===== src/rtl/snap_capture_sequencer.sv =====
// rtl/snap_capture_sequencer.sv - sequences one snapshot BRAM capture from a software control word
module snap_capture_sequencer #(
  parameter int ADDR_WIDTH = 11
) (
  input  logic                  user_clk,
  input  logic                  user_rst,
  input  logic [31:0]           ctrl_word,
  input  logic                  trig,
  input  logic                  din_valid,
  input  logic                  stop,
  output logic                  bram_we,
  output logic [ADDR_WIDTH-1:0] bram_addr,
  output logic [31:0]           status
);

  localparam int CW = ADDR_WIDTH + 1;
  localparam logic [ADDR_WIDTH-1:0] PTR_LAST = '1;
  localparam logic [ADDR_WIDTH-1:0] PTR_ONE  = {{(ADDR_WIDTH-1){1'b0}}, 1'b1};
  localparam logic [CW-1:0]         CNT_ONE  = {{ADDR_WIDTH{1'b0}}, 1'b1};

  typedef enum logic [1:0] {S_IDLE, S_ARMED, S_CAPTURE, S_DONE} state_t;

  state_t          state_q, state_d;
  logic            arm_q;
  logic            trig_imm_q, ign_valid_q, circ_q;
  logic            done_q, wrapped_q;
  // cnt_q doubles as the write pointer: its low bits are the next address
  logic [CW-1:0]   cnt_q;
  logic            arm_rise, abort, qualified;
  logic            capture_cycle, issue_write, busy;
  logic [31:0]     status_d;
  logic            unused_ctrl;

  assign arm_rise    = ctrl_word[0] & ~arm_q;
  assign abort       = ~ctrl_word[0];
  assign qualified   = din_valid | ign_valid_q;
  assign unused_ctrl = ^ctrl_word[31:4];

  // State register
  always_ff @(posedge user_clk) begin
    if (user_rst) state_q <= S_IDLE;
    else          state_q <= state_d;
  end

  // Next-state decode; abort outranks trigger and stop
  always_comb begin
    state_d = state_q;
    unique case (state_q)
      S_IDLE:    if (arm_rise) state_d = S_ARMED;
      S_ARMED: begin
        if (abort)                    state_d = S_IDLE;
        else if (trig_imm_q || trig)  state_d = S_CAPTURE;
      end
      S_CAPTURE: begin
        if (abort)                    state_d = S_IDLE;
        else if (circ_q && stop)      state_d = S_DONE;
        else if (!circ_q && qualified && cnt_q[ADDR_WIDTH-1:0] == PTR_LAST)
                                      state_d = S_DONE;
      end
      S_DONE:    if (abort) state_d = S_IDLE;
      default:   state_d = S_IDLE;
    endcase
  end

  // Output decode: write issue, busy flag and the next status word
  always_comb begin
    capture_cycle = 1'b0;
    busy          = 1'b0;
    status_d      = '0;
    unique case (state_q)
      S_ARMED: begin
        busy          = 1'b1;
        capture_cycle = !abort && (trig_imm_q || trig);
      end
      S_CAPTURE: begin
        busy          = 1'b1;
        capture_cycle = !abort && !(circ_q && stop);
      end
      default: ;
    endcase
    issue_write             = capture_cycle && qualified;
    status_d[31]            = done_q;
    status_d[30]            = busy;
    status_d[29]            = wrapped_q;
    status_d[ADDR_WIDTH:0]  = cnt_q;
  end

  // Datapath: arm edge detect, mode latch, pointer/count, BRAM port and status register
  always_ff @(posedge user_clk) begin
    if (user_rst) begin
      arm_q       <= 1'b1;
      trig_imm_q  <= 1'b0;
      ign_valid_q <= 1'b0;
      circ_q      <= 1'b0;
      done_q      <= 1'b0;
      wrapped_q   <= 1'b0;
      cnt_q       <= '0;
      bram_we     <= 1'b0;
      bram_addr   <= '0;
      status      <= '0;
    end else begin
      arm_q   <= ctrl_word[0];
      bram_we <= issue_write;
      status  <= status_d;
      if (issue_write) bram_addr <= cnt_q[ADDR_WIDTH-1:0];

      if (state_q == S_IDLE && arm_rise) begin
        trig_imm_q  <= ctrl_word[1];
        ign_valid_q <= ctrl_word[2];
        circ_q      <= ctrl_word[3];
        cnt_q       <= '0;
        done_q      <= 1'b0;
        wrapped_q   <= 1'b0;
      end else if (issue_write) begin
        if (circ_q) begin
          cnt_q <= {1'b0, cnt_q[ADDR_WIDTH-1:0] + PTR_ONE};
          if (cnt_q[ADDR_WIDTH-1:0] == PTR_LAST) wrapped_q <= 1'b1;
        end else begin
          cnt_q <= cnt_q + CNT_ONE;
        end
      end

      if (state_q == S_CAPTURE && state_d == S_DONE) done_q <= 1'b1;
    end
  end

endmodule


===== config.mk =====
export PLATFORM = ihp-sg13g2
export DESIGN_NAME = snap_capture_sequencer
export DESIGN_NICKNAME = d
export VERILOG_FILES = /design/src/rtl/snap_capture_sequencer.sv
export SDC_FILE = /design/constraint.sdc
export NUM_CORES = 1
export LEC_CHECK = 0
export BUFFER_PORTS_ARGS = -buffer_cell sg13g2_buf_1
export CORE_ASPECT_RATIO = 1.25
export CORE_MARGIN = 20
export CORE_UTILIZATION = 35
export CTS_CLUSTER_DIAMETER = 120
export CTS_CLUSTER_SIZE = 6
export DETAILED_ROUTE_END_ITERATION = 10
export GPL_ROUTABILITY_DRIVEN = 0
export GPL_TIMING_DRIVEN = 0
export HOLD_SLACK_MARGIN = 0.15
export PLACE_DENSITY = 0.7
export SETUP_SLACK_MARGIN = 0.02
export SYNTH_ARGS = -nofsm -noshare
export SYNTH_HDL_FRONTEND = slang
export SYNTH_SLANG_ARGS = --single-unit

===== constraint.sdc =====
create_clock -name user_clk -period 1.62 [get_ports user_clk]
set_clock_uncertainty 0.2 [all_clocks]
set_input_delay 0.324 -clock user_clk [delete_from_list [all_inputs] [get_ports user_clk]]
set_output_delay 0.324 -clock user_clk [all_outputs]
set_load 0.02 [all_outputs]

==> results.txt, run 1 <==
----------------------------------------------------
[Timing]
  Final-report max-slew violation count ... 0
  Worst Max-Slew Pin Slew ... 0.279 ns
  Slew Limit Headroom ... 0.889
  Final TNS setup ... 0 ns
  Post-route setup slack ... 0.187 ns
  Unrepaired setup endpoints after global routing ... false
  Clock period minus final worst setup slack ... 1.43 ns
  Pins over their fanout limit ... 0
  Number of hold violations in the final report ... 0
  Setup violation total in the final timing report ... 0
  Worst-case hold slack ... 0.156 ns
  Post-route clock period utilization ... 0.885
  Top achievable clock speed ... 698 MHz

[Setup path]
  Startpoint Class ... flop
  Required @ worst endpoint ... 1.53 ns
  Crit Path Category ... reg2reg
  Type of destination of the critical path ... flop
  Worst EP arrival ... 1.34 ns
  Worst Path Max Fanout ... 8

[Global routing]
  Initial antenna violation count ... 0
  Total global-route track usage ... 0.0481
  Via count of the first global-routing pass ... 1698
  Largest net degree at the start of global routing ... 9
  Total congestion overflow ... 0
  Global-route wire length before repair ... 10.8 mm

[CTS]
  # resized after CTS ... 0
  CTS H-tree depth ... 3
  Clock latency of the later-clocked register in the worst-skew pair ... 0.23 ns
  Clk sinks ... 47
  Inserted Clock Buffers ... 9
  Worst-path clk slew ... 0.04 ns
  Clock tree from TritonCTS ... built
  Clock root cell ... sg13g2_buf_4
  Clk buf depth ... 2

[Power]
  Total Power ... 2.11 mW
  Cell area power density ... 411 mW/mm2
  Peak VDD IR ... 5840 uV
  Leakage dissipation ... 360 nW

[Drt]
  Via count ... 1602
  Post-route DRC violation count ... 0
  Routed wirelength normalized by instance count ... 19.4 um
  Total iterations of the first detailed-routing run ... 4
  Number of nets still failing antenna checks after routing ... 0
  Number of design-rule violations left by the first detailed-router iteration ... 103
  Vias per cell ... 4.58
  Wire length on Metal4 ... 115 um
  Metal3 Routed Length ... 2.89 mm
  Metal2 Wirelength ... 3.79 mm
  Routed Wire Length ... 6.80 mm

[Cells and area]
  Synth-to-layout area growth ... 33.5%
  Post-route non-filler standard cell count ... 350
  Share of post-route cells with drive strength above 1 ... 0.0571
  Cell area after layout ... 0.00514 mm2
  Number of inserted diodes ... 0
  Final standard cell utilization of the core ... 0.485
  Number of nets at the end of the flow ... 388

[Yosys]
  Synth warn ... 1
  Mean instance size in the synthesized netlist ... 18.2 um2
  Seq/Total Area, Yosys ... 0.598
  Count of unique library cells instantiated by Yosys ... 31
  Synthesized instance count ... 212
  Number of storage elements in the synthesis netlist ... 47
  Netlist area before placement ... 0.00385 mm2

[Floorplan]
  Count of standard-cell rows ... 30
  Die footprint ... 0.0211 mm2
  Core Area ... 0.0106 mm2
  Horizontal die dimension ... 134 um
  # Taps ... 0
  Vertical die dimension ... 157 um
  Top Ports ... 81
  Initial Util ... 0.363

[Run]
  Maxcap violations ... 0

[Place]
  Count of input and output buffers ... 34
  Setup WS pre-CTS ... -0.00232 ns
  Placed cell count ... 315
  Dpl cell area ... 0.00460 mm2
  Placed wire-length estimate after detailed placement ... 5.08 mm

[Worst hold path]
  Min-Delay Path Class ... reg2reg

[Run status]
  Result of the run ... finished, final reports clean

----------------------------------------------------
==> critical path, cell delays in order (launching register included) <==
cell	delay, ns
sg13g2_dfrbpq_1	0.24
sg13g2_o21ai_1	0.11
sg13g2_mux2_2	0.19
sg13g2_or2_2	0.18
sg13g2_buf_8	0.09
sg13g2_buf_1	0.15
sg13g2_nand2_1	0.08
sg13g2_a21oi_1	0.07
==> registers in the layout (all words and copies together), names as in the netlist <==
signal / count
state_q: 2
bram_we: 1
cnt_q: 12
circ_q: 1
ign_valid_q: 1
trig_imm_q: 1
status: 15
wrapped_q: 1
bram_addr: 11
done_q: 1
arm_q: 1
==> final timing paths <==
kind	slack (ns)	endpoint	cells after the start	start
worst max-delay path	0.19	bram_addr[5]	7	state_q[0]
worst min-delay path	0.16	status[1]	1	cnt_q[1]
worst max register to register	0.19	bram_addr[5]	7	state_q[0]
worst min register to register	0.16	status[1]	1	cnt_q[1]
==> power by group <==
part / internal [mW] / switching [mW] / total (mW)
clock network: 0.206 / 0.241 / 0.447
registers: 1.57 / 0.00291 / 1.57
logic: 0.0323 / 0.0593 / 0.0917
total: 1.81 / 0.303 / 2.11
==> final cells by class <==
cell class,count,area (um2)
multi-input combinational,131,1280
fill,637,5470
timing repair buffer,66,706
clock buffer,9,131
sequential,47,2300
tie,64,464
buffer,26,225
inverter,6,32.7
clock inverter,1,5.44
==> logic make-up (layout without fill, tap and decap cells) <==
group / after synthesis / after routing / share of synthesized area
compound gates: 20 / 20 / 0.0509
buf+inv: 32 / 108 / 0.0669
flops: 47 / 47 / 0.598
xor+xnor: 11 / 11 / 0.0415
mux: 4 / 4 / 0.0193
other cells: 2 / 64 / 0.00377
simple gates: 96 / 96 / 0.220
==> cell usage in the layout (no fill, tap or decap), drive strengths merged <==
| cell | n |
|---|---|
| buf | 76 |
| dfrbpq | 47 |
| tiehi | 47 |
| nor2 | 27 |
| nand2 | 27 |
| dlygate4sd3 | 25 |
| tielo | 17 |
| a21oi | 14 |
| nor2b | 13 |
| xnor2 | 11 |
| nor3 | 11 |
| inv | 7 |
| mux2 | 4 |
| nor4 | 3 |
| nand2b | 3 |
| or2 | 3 |
| o21ai | 2 |
| nand4 | 2 |
| nand3 | 2 |
| and4 | 2 |
| a21o | 2 |
| a22oi | 1 |
| nand3b | 1 |
| and2 | 1 |
| or3 | 1 |
| a221oi | 1 |
==> cell usage after synthesis <==
library cell,instances,share of area
sg13g2_dfrbpq_1,47,0.60
sg13g2_nand2_1,27,0.051
sg13g2_nor2_1,27,0.051
sg13g2_buf_1,22,0.041
sg13g2_a21oi_1,14,0.033
sg13g2_nor2b_1,13,0.031
sg13g2_xnor2_1,11,0.041
sg13g2_nor3_1,10,0.024
sg13g2_inv_1,6,0.0085
sg13g2_mux2_1,3,0.014
sg13g2_nor4_2,3,0.017
sg13g2_a21o_1,2,0.0066
sg13g2_and4_1,2,0.0075
sg13g2_buf_2,2,0.0047
sg13g2_buf_8,2,0.012
sg13g2_nand2b_1,2,0.0047
sg13g2_nand3_1,2,0.0047
sg13g2_nand4_1,2,0.0057
sg13g2_o21ai_1,2,0.0047
sg13g2_or2_1,2,0.0047
sg13g2_a221oi_1,1,0.0038
sg13g2_a22oi_1,1,0.0028
sg13g2_and2_1,1,0.0024
sg13g2_mux2_2,1,0.0052
sg13g2_nand2b_2,1,0.0038
sg13g2_nand3b_1,1,0.0033
sg13g2_nor3_2,1,0.0042
sg13g2_or2_2,1,0.0028
sg13g2_or3_1,1,0.0033
sg13g2_tiehi,1,0.0019
sg13g2_tielo,1,0.0019
==> layer usage <==
metal,track usage,share of wire
Metal2,0.128,0.56
Metal3,0.0718,0.43
Metal4,0,0.017
Metal5,0,0
==> timing repair <==
item / CTS / global route
hold endpoints to repair: 25 / 0
setup buffers: 0 / 0
hold buffers: 25 / 0
Power figures use the tool's default switching activity.
==> run 2, diff against run 1 <==
--- a/config.mk
+++ b/config.mk
@@ -10,13 +10,13 @@
 export CORE_MARGIN = 20
 export CORE_UTILIZATION = 35
 export CTS_CLUSTER_DIAMETER = 120
-export CTS_CLUSTER_SIZE = 6
+export CTS_CLUSTER_SIZE = 8
 export DETAILED_ROUTE_END_ITERATION = 10
 export GPL_ROUTABILITY_DRIVEN = 0
 export GPL_TIMING_DRIVEN = 0
 export HOLD_SLACK_MARGIN = 0.15
 export PLACE_DENSITY = 0.7
-export SETUP_SLACK_MARGIN = 0.02
+export SETUP_SLACK_MARGIN = 0.5
 export SYNTH_ARGS = -nofsm -noshare
 export SYNTH_HDL_FRONTEND = slang
 export SYNTH_SLANG_ARGS = --single-unit
==> run 2 against run 1 <==
Compared with the run above:
- combinational power increased by 26%
- cell count increased by 8.9%
- register-to-register slack gained 0.16 ns
- hold slack lost 0.0083 ns
- critical path depth grew 1
- non-clock buffer count rose by 31
- largest power group unchanged
- highest routed layer unchanged
==> results.txt, run 2 (synthesis results as in run 1) <==
----------------------------------------------------
[Timing]
  Top achievable clock speed ... 782 MHz (+12%)
  Pins over their fanout limit ... 0 (unchanged)
  Clock period minus final worst setup slack ... 1.28 ns (-0.155 ns)
  Post-route clock period utilization ... 0.789 (-0.0957)
  Number of hold violations in the final report ... 0 (unchanged)
  Setup violation total in the final timing report ... 0 (unchanged)
  Post-route setup slack ... 0.342 ns (+0.155 ns)
  Final TNS setup ... 0 ns (unchanged)
  Slew Limit Headroom ... 0.907 (+0.0180)
  Unrepaired setup endpoints after global routing ... true
  Worst Max-Slew Pin Slew ... 0.234 ns (-0.0452 ns)
  Final-report max-slew violation count ... 0 (unchanged)

[CTS]
  Clock latency of the later-clocked register in the worst-skew pair ... 0.23 ns (about the same)
  Clock root cell ... sg13g2_buf_4
  CTS H-tree depth ... 3 (unchanged)
  Inserted Clock Buffers ... 9 (unchanged)
  Worst-path clk slew ... 0.05 ns (about the same)
  Clk sinks ... 47 (unchanged)
  Clock tree from TritonCTS ... built
  Clk buf depth ... 2 (unchanged)

[Floorplan]
  Core Area ... 0.0106 mm2 (unchanged)
  Vertical die dimension ... 157 um (unchanged)
  Initial Util ... 0.363 (unchanged)
  Die footprint ... 0.0211 mm2 (unchanged)
  Top Ports ... 81 (unchanged)
  Horizontal die dimension ... 134 um (unchanged)
  # Taps ... 0 (unchanged)
  Count of standard-cell rows ... 30 (unchanged)

[Setup path]
  Startpoint Class ... flop
  Worst reg-to-reg setup slack ... 0.34 ns (+0.16 ns)
  R2r worst-path depth ... 8 (+1)
  Worst Path Max Fanout ... 4 (-4)
  Type of destination of the critical path ... flop
  Required @ worst endpoint ... 1.53 ns (about the same)
  Worst reg2reg path startpoint ... trig_imm_q
  Crit Path Category ... reg2reg
  Termination of the worst setup path ... bram_addr[0]
  Worst EP arrival ... 1.19 ns (-0.15 ns)
  Crit Reg-Reg Endpoint ... bram_addr[0]
  Timing startpoint of the critical path ... trig_imm_q

[Power]
  Sequential power share ... 0.737 (-0.008)
  Leakage dissipation ... 340 nW (-5.5%)
  Total Power ... 2.14 mW (+1.1%)
  Share of power burned in the clock network ... 0.209 (-0.003)
  Internal power summed over all cells ... 1.82 mW (+0.79%)
  Peak VDD IR ... 3050 uV (-48%)
  Cell area power density ... 375 mW/mm2 (-8.6%)
  Logic pwr share ... 0.054 (+0.011)
  Reported net switching power ... 0.313 mW (+3.2%)
  Switching part of the total power ... 0.147 (+0.00291)

[Cells and area]
  Number of inserted diodes ... 0 (unchanged)
  Largest register by flop count ... status
  Synth-to-layout area growth ... 47.8%
  Flip-flop count of the largest register after layout ... 15 (unchanged)
  Number of fill cells ... 581 (-8.8%)
  Sequential cell area ... 0.00232 mm2 (+0.71%)
  Share of post-route cells with drive strength above 1 ... 0.194 (+0.137)
  Most used cells in the layout excluding fill and tap cells ... sg13g2_buf_1, sg13g2_tiehi, sg13g2_dfrbpq_1
  Combined area of the multi-input logic cells ... 0.00143 mm2 (+12%)
  Biggest regs ... status: 15 flops, cnt_q: 12 flops, bram_addr: 11 flops
  Commonest non-fill, non-tap cell in the layout ... sg13g2_buf_1
  Number of nets at the end of the flow ... 419 (+8.0%)

[Place]
  Setup WS pre-CTS ... -0.0214 ns (-0.0191 ns)
  Placed wire-length estimate after detailed placement ... 5.22 mm (+2.7%)
  Count of input and output buffers ... 34 (unchanged)

[Run]
  Maxcap violations ... 0 (unchanged)

[Drt]
  Post-route DRC violation count ... 0 (unchanged)
  Routed wirelength normalized by instance count ... 20.7 um (+6.6%)
  Number of design-rule violations left by the first detailed-router iteration ... 100 (-2.9%)
  Number of nets still failing antenna checks after routing ... 0 (unchanged)
  Total iterations of the first detailed-routing run ... 4 (unchanged)
  Routed Wire Length ... 7.88 mm (+16%)
  Vias per cell ... 4.80 (+4.9%)
  Via count ... 1829 (+14%)

[Global routing]
  Total global-route track usage ... 0.0531 (+0.00500)
  Total congestion overflow ... 0 (unchanged)
  Global-route wire length before repair ... 12.0 mm (+11%)
  Initial antenna violation count ... 0 (unchanged)
  Largest net degree at the start of global routing ... 9 (unchanged)
  Via count of the first global-routing pass ... 1858 (+9.4%)

[Run status]
  Result of the run ... finished, final reports clean

[Worst hold path]
  Min-Delay Path Class ... reg2reg

----------------------------------------------------
==> run 2: layer usage <==
| metal | global-route usage | vias up | share of wire | wire length [um] |
|---|---|---|---|---|
| Metal1 | - | 984 | - | - |
| Metal4 | 0.00138 | 0 | 0.027 | 212 |
| Metal5 | 0 | - | 0 | 0 |
| Metal2 | 0.146 | 806 | 0.57 | 4480 |
| Metal3 | 0.0747 | 39 | 0.40 | 3190 |
==> run 2: worst min-delay path by stage <==
stage | from | endpoint | slack [ns] | depth (start not counted)
after CTS | cnt_q[2] | bram_addr[2] | 0.15 | 2
after global placement | done_q | status[31] | 0.06 | 1
after global routing | cnt_q[8] | status[8] | 0.17 | 1
final | cnt_q[2] | bram_addr[2] | 0.15 | 2
after detailed placement | done_q | status[31] | 0.07 | 1
after floorplan | done_q | status[31] | 0.06 | 1
==> run 2: what timing repair did <==
item	in CTS	in global routing
setup buffers	21	10
hold endpoints to repair	25	0
hold buffers	25	0
gates cloned	0	0
gates resized for setup	42	20
pin swaps	16	20
endpoints found under the setup margin	29	31
==> run 2: per-stage QoR <==
step | hold WS (ns) | utilization | instance area [um2] | cells
after floorplan | 0.0564 | - | 4320 | 274
after global placement | 0.0649 | 0.430 | 4570 | 308
after detailed placement | 0.0696 | 0.435 | 4620 | 315
after CTS | 0.151 | 0.522 | 5540 | 371
after global routing | 0.173 | 0.536 | 5690 | 381
final | 0.148 | 0.536 | 5690 | 381
==> run 2: cell type report <==
class,instances,share of cell area
Clock inverter,1,0.000956
Buffer,26,0.0398
Tie cell,64,0.0816
Multi-Input combinational cell,131,0.252
Sequential cell,47,0.407
Timing Repair Buffer,97,0.190
Clock buffer,9,0.0229
Inverter,6,0.00574
==> run 2: power groups by stage <==
| stage | Combinational, mW | Sequential, mW | Clock, mW |
|---|---|---|---|
| floorplan | 0.0635 | 1.59 | 0 |
| global placement | 0.0776 | 1.59 | 0 |
| detailed placement | 0.0818 | 1.59 | 0 |
| CTS | 0.102 | 1.57 | 0.463 |
| global route | 0.128 | 1.57 | 0.504 |
| finish | 0.116 | 1.57 | 0.446 |
==> run 2: worst max-delay path, stage by stage, from the launching register on <==
cell and delay, ns:
sg13g2_dfrbpq_1 0.19, sg13g2_o21ai_1 0.09, sg13g2_mux2_2 0.19, sg13g2_buf_1 0.08, sg13g2_buf_2 0.07, sg13g2_nor3_2 0.13
sg13g2_buf_1 0.11, sg13g2_a21oi_2 0.03, sg13g2_nor2_2 0.05
==> run 3, diff against run 2 <==
==> constraint.sdc (replaced) <==
create_clock -name user_clk -period 1.2 [get_ports user_clk]
set_clock_uncertainty 0.2 [all_clocks]
set_input_delay 0.24 -clock user_clk [delete_from_list [all_inputs] [get_ports user_clk]]
set_output_delay 0.24 -clock user_clk [all_outputs]
set_load 0.02 [all_outputs]
==> run 3 against run 2 <==
Compared with the run above:
- first-iteration DRC count fell by 36%
- highest routed layer unchanged
- via count fell by 6.2%
- critical path type unchanged
- the run now ends with negative hold slack, negative setup slack unresolved
- flip-flop and latch count did not move
==> results.txt, run 3 (synthesis results as in run 1) <==
----------------------------------------------------
[Run status]
  Result of the run ... finished with violations
  Violated checks ... negative hold slack, negative setup slack

[Timing]
  Unrepaired setup endpoints after global routing ... true
  Final TNS setup ... -0.626 ns (-0.626 ns)
  Setup violation total in the final timing report ... 16 (+16)
  Slew Limit Headroom ... 0.896 (-0.0112)
  Final-report max-slew violation count ... 0 (unchanged)
  Clock period minus final worst setup slack ... 1.26 ns (-0.0171 ns)
  Post-route clock period utilization ... 1.05 (+0.262)
  Worst-case hold slack ... -0.0186 ns (-0.167 ns)
  Post-route setup slack ... -0.0609 ns (-0.403 ns)
  Worst Max-Slew Pin Slew ... 0.262 ns (+0.0282 ns)
  Pins over their fanout limit ... 0 (unchanged)
  Top achievable clock speed ... 793 MHz (+1.4%)
  Number of hold violations in the final report ... 7 (+7)

[Floorplan]
  Horizontal die dimension ... 134 um (unchanged)
  Vertical die dimension ... 157 um (unchanged)
  Initial Util ... 0.363 (unchanged)
  # Taps ... 0 (unchanged)
  Die footprint ... 0.0211 mm2 (unchanged)
  Count of standard-cell rows ... 30 (unchanged)
  Top Ports ... 81 (unchanged)
  Core Area ... 0.0106 mm2 (unchanged)

[Run]
  Maxcap violations ... 0 (unchanged)

[Cells and area]
  Commonest non-fill, non-tap cell in the layout ... sg13g2_buf_1
  Biggest regs ... status: 15 flops, cnt_q: 12 flops, bram_addr: 11 flops
  Number of fill cells ... 538 (-7.4%)
  Flip-flop count of the largest register after layout ... 15 (unchanged)
  Most used cells in the layout excluding fill and tap cells ... sg13g2_buf_1, sg13g2_tiehi, sg13g2_buf_8
  Number of inserted diodes ... 0 (unchanged)
  Number of nets at the end of the flow ... 405 (-3.3%)
  Share of post-route cells with drive strength above 1 ... 0.426 (+0.232)
  Largest register by flop count ... status
  Synth-to-layout area growth ... 63.5%

[CTS]
  Worst-path clk slew ... 0.05 ns (about the same)
  Clock tree from TritonCTS ... built
  Clk sinks ... 47 (unchanged)
  Inserted Clock Buffers ... 9 (unchanged)
  Clock latency of the later-clocked register in the worst-skew pair ... 0.24 ns (about the same)
  Clk buf depth ... 2 (unchanged)
  Clock root cell ... sg13g2_buf_4
  CTS H-tree depth ... 3 (unchanged)

[Drt]
  Total iterations of the first detailed-routing run ... 4 (unchanged)
  Vias per cell ... 4.60 (-4.2%)
  Post-route DRC violation count ... 0 (unchanged)
  Number of design-rule violations left by the first detailed-router iteration ... 64 (-36%)
  Number of nets still failing antenna checks after routing ... 0 (unchanged)
  Routed Wire Length ... 7.74 mm (-1.8%)
  Via count ... 1715 (-6.2%)
  Routed wirelength normalized by instance count ... 20.8 um (+0.31%)

[Worst hold path]
  Min-Delay Startpoint ... user_rst
  Min-Delay Path Class ... in2reg

[Power]
  Peak VDD IR ... 5660 uV (+85%)
  Leakage dissipation ... 327 nW (-4.0%)
  Total Power ... 3.00 mW (+40%)
  Cell area power density ... 476 mW/mm2 (+27%)

[Setup path]
  Timing startpoint of the critical path ... state_q[0]
  Worst Path Max Fanout ... 8 (+4)
  Worst reg2reg path startpoint ... state_q[0]
  Startpoint Class ... flop
  Required @ worst endpoint ... 1.11 ns (-0.42 ns)
  Worst EP arrival ... 1.17 ns (-0.02 ns)
  Crit Path Category ... reg2reg
  Type of destination of the critical path ... flop

[Global routing]
  Metal2 track utilization from global routing ... 0.146 (-0.000689)
  Total global-route track usage ... 0.0526 (-0.000539)
  Total congestion overflow ... 0 (unchanged)
  GR Metal3 Demand/Resource ... 0.0744 (-0.000340)
  GRT Metal4 Usage ... 0 (-0.00138)
  Largest net degree at the start of global routing ... 9 (unchanged)
  Initial antenna violation count ... 0 (unchanged)
  Via count of the first global-routing pass ... 1764 (-5.1%)
  Global-route wire length before repair ... 11.6 mm (-3.5%)
  Busiest metal layer after global routing ... Metal2

[Place]
  Placed wire-length estimate after detailed placement ... 5.27 mm (+0.97%)
  Setup WS pre-CTS ... -0.360 ns (-0.338 ns)
  Count of input and output buffers ... 34 (unchanged)

----------------------------------------------------
[run 3: stage by stage]
step | std cells | area [um2] | utilization
global placement | 308 | 4750 | 0.448
global route | 373 | 6300 | 0.593
detailed placement | 315 | 4800 | 0.452
floorplan | 274 | 4500 | -
finish | 373 | 6300 | 0.593
CTS | 367 | 6010 | 0.567
[run 3: cell type report]
class | count | area (um2) | share of cell area
clock inverter | 1 | 5.44 | 0.000864
multi-input combinational | 131 | 1520 | 0.241
inverter | 6 | 47.2 | 0.00749
tie | 64 | 464 | 0.0738
sequential | 47 | 2360 | 0.375
buffer | 26 | 399 | 0.0634
clock buffer | 15 | 174 | 0.0277
timing repair buffer | 83 | 1320 | 0.210
[run 3: critical path, stage by stage (launching register included)]
cell	delay, ns
sg13g2_dfrbpq_2	0.20
sg13g2_a21o_1	0.10
sg13g2_mux2_2	0.16
sg13g2_buf_1	0.09
sg13g2_nor2_2	0.09
sg13g2_buf_8	0.10
sg13g2_buf_16	0.07
sg13g2_nand2_2	0.05
sg13g2_a21oi_2	0.06
[run 3: per-layer routing]
metal | wire length, um | part of all wire
Metal4 | 49 | 0.0063
Metal2 | 4690 | 0.61
Metal3 | 3000 | 0.39
Metal5 | 0 | 0
[run 3: worst paths after layout]
check / endpoint / depth (start not counted) / slack, ns
setup / recovery: bram_addr[9] / 8 / -0.06
hold / removal: arm_q / 2 / -0.02
setup reg to reg: bram_addr[9] / 8 / -0.06
hold reg to reg: status[31] / 1 / 0.08
[run 3: what timing repair did]
item / in CTS / in global routing
endpoints found under the hold margin: 31 / 28
resized for setup: 124 / 43
endpoints found under the setup margin: 69 / 66
pin swaps: 31 / 25
setup buffers: 36 / 6
[run 3: power by group]
group | switching, mW | internal, mW
clock | 0.355 | 0.334
combinational | 0.0981 | 0.0808
sequential | 0.00352 | 2.12
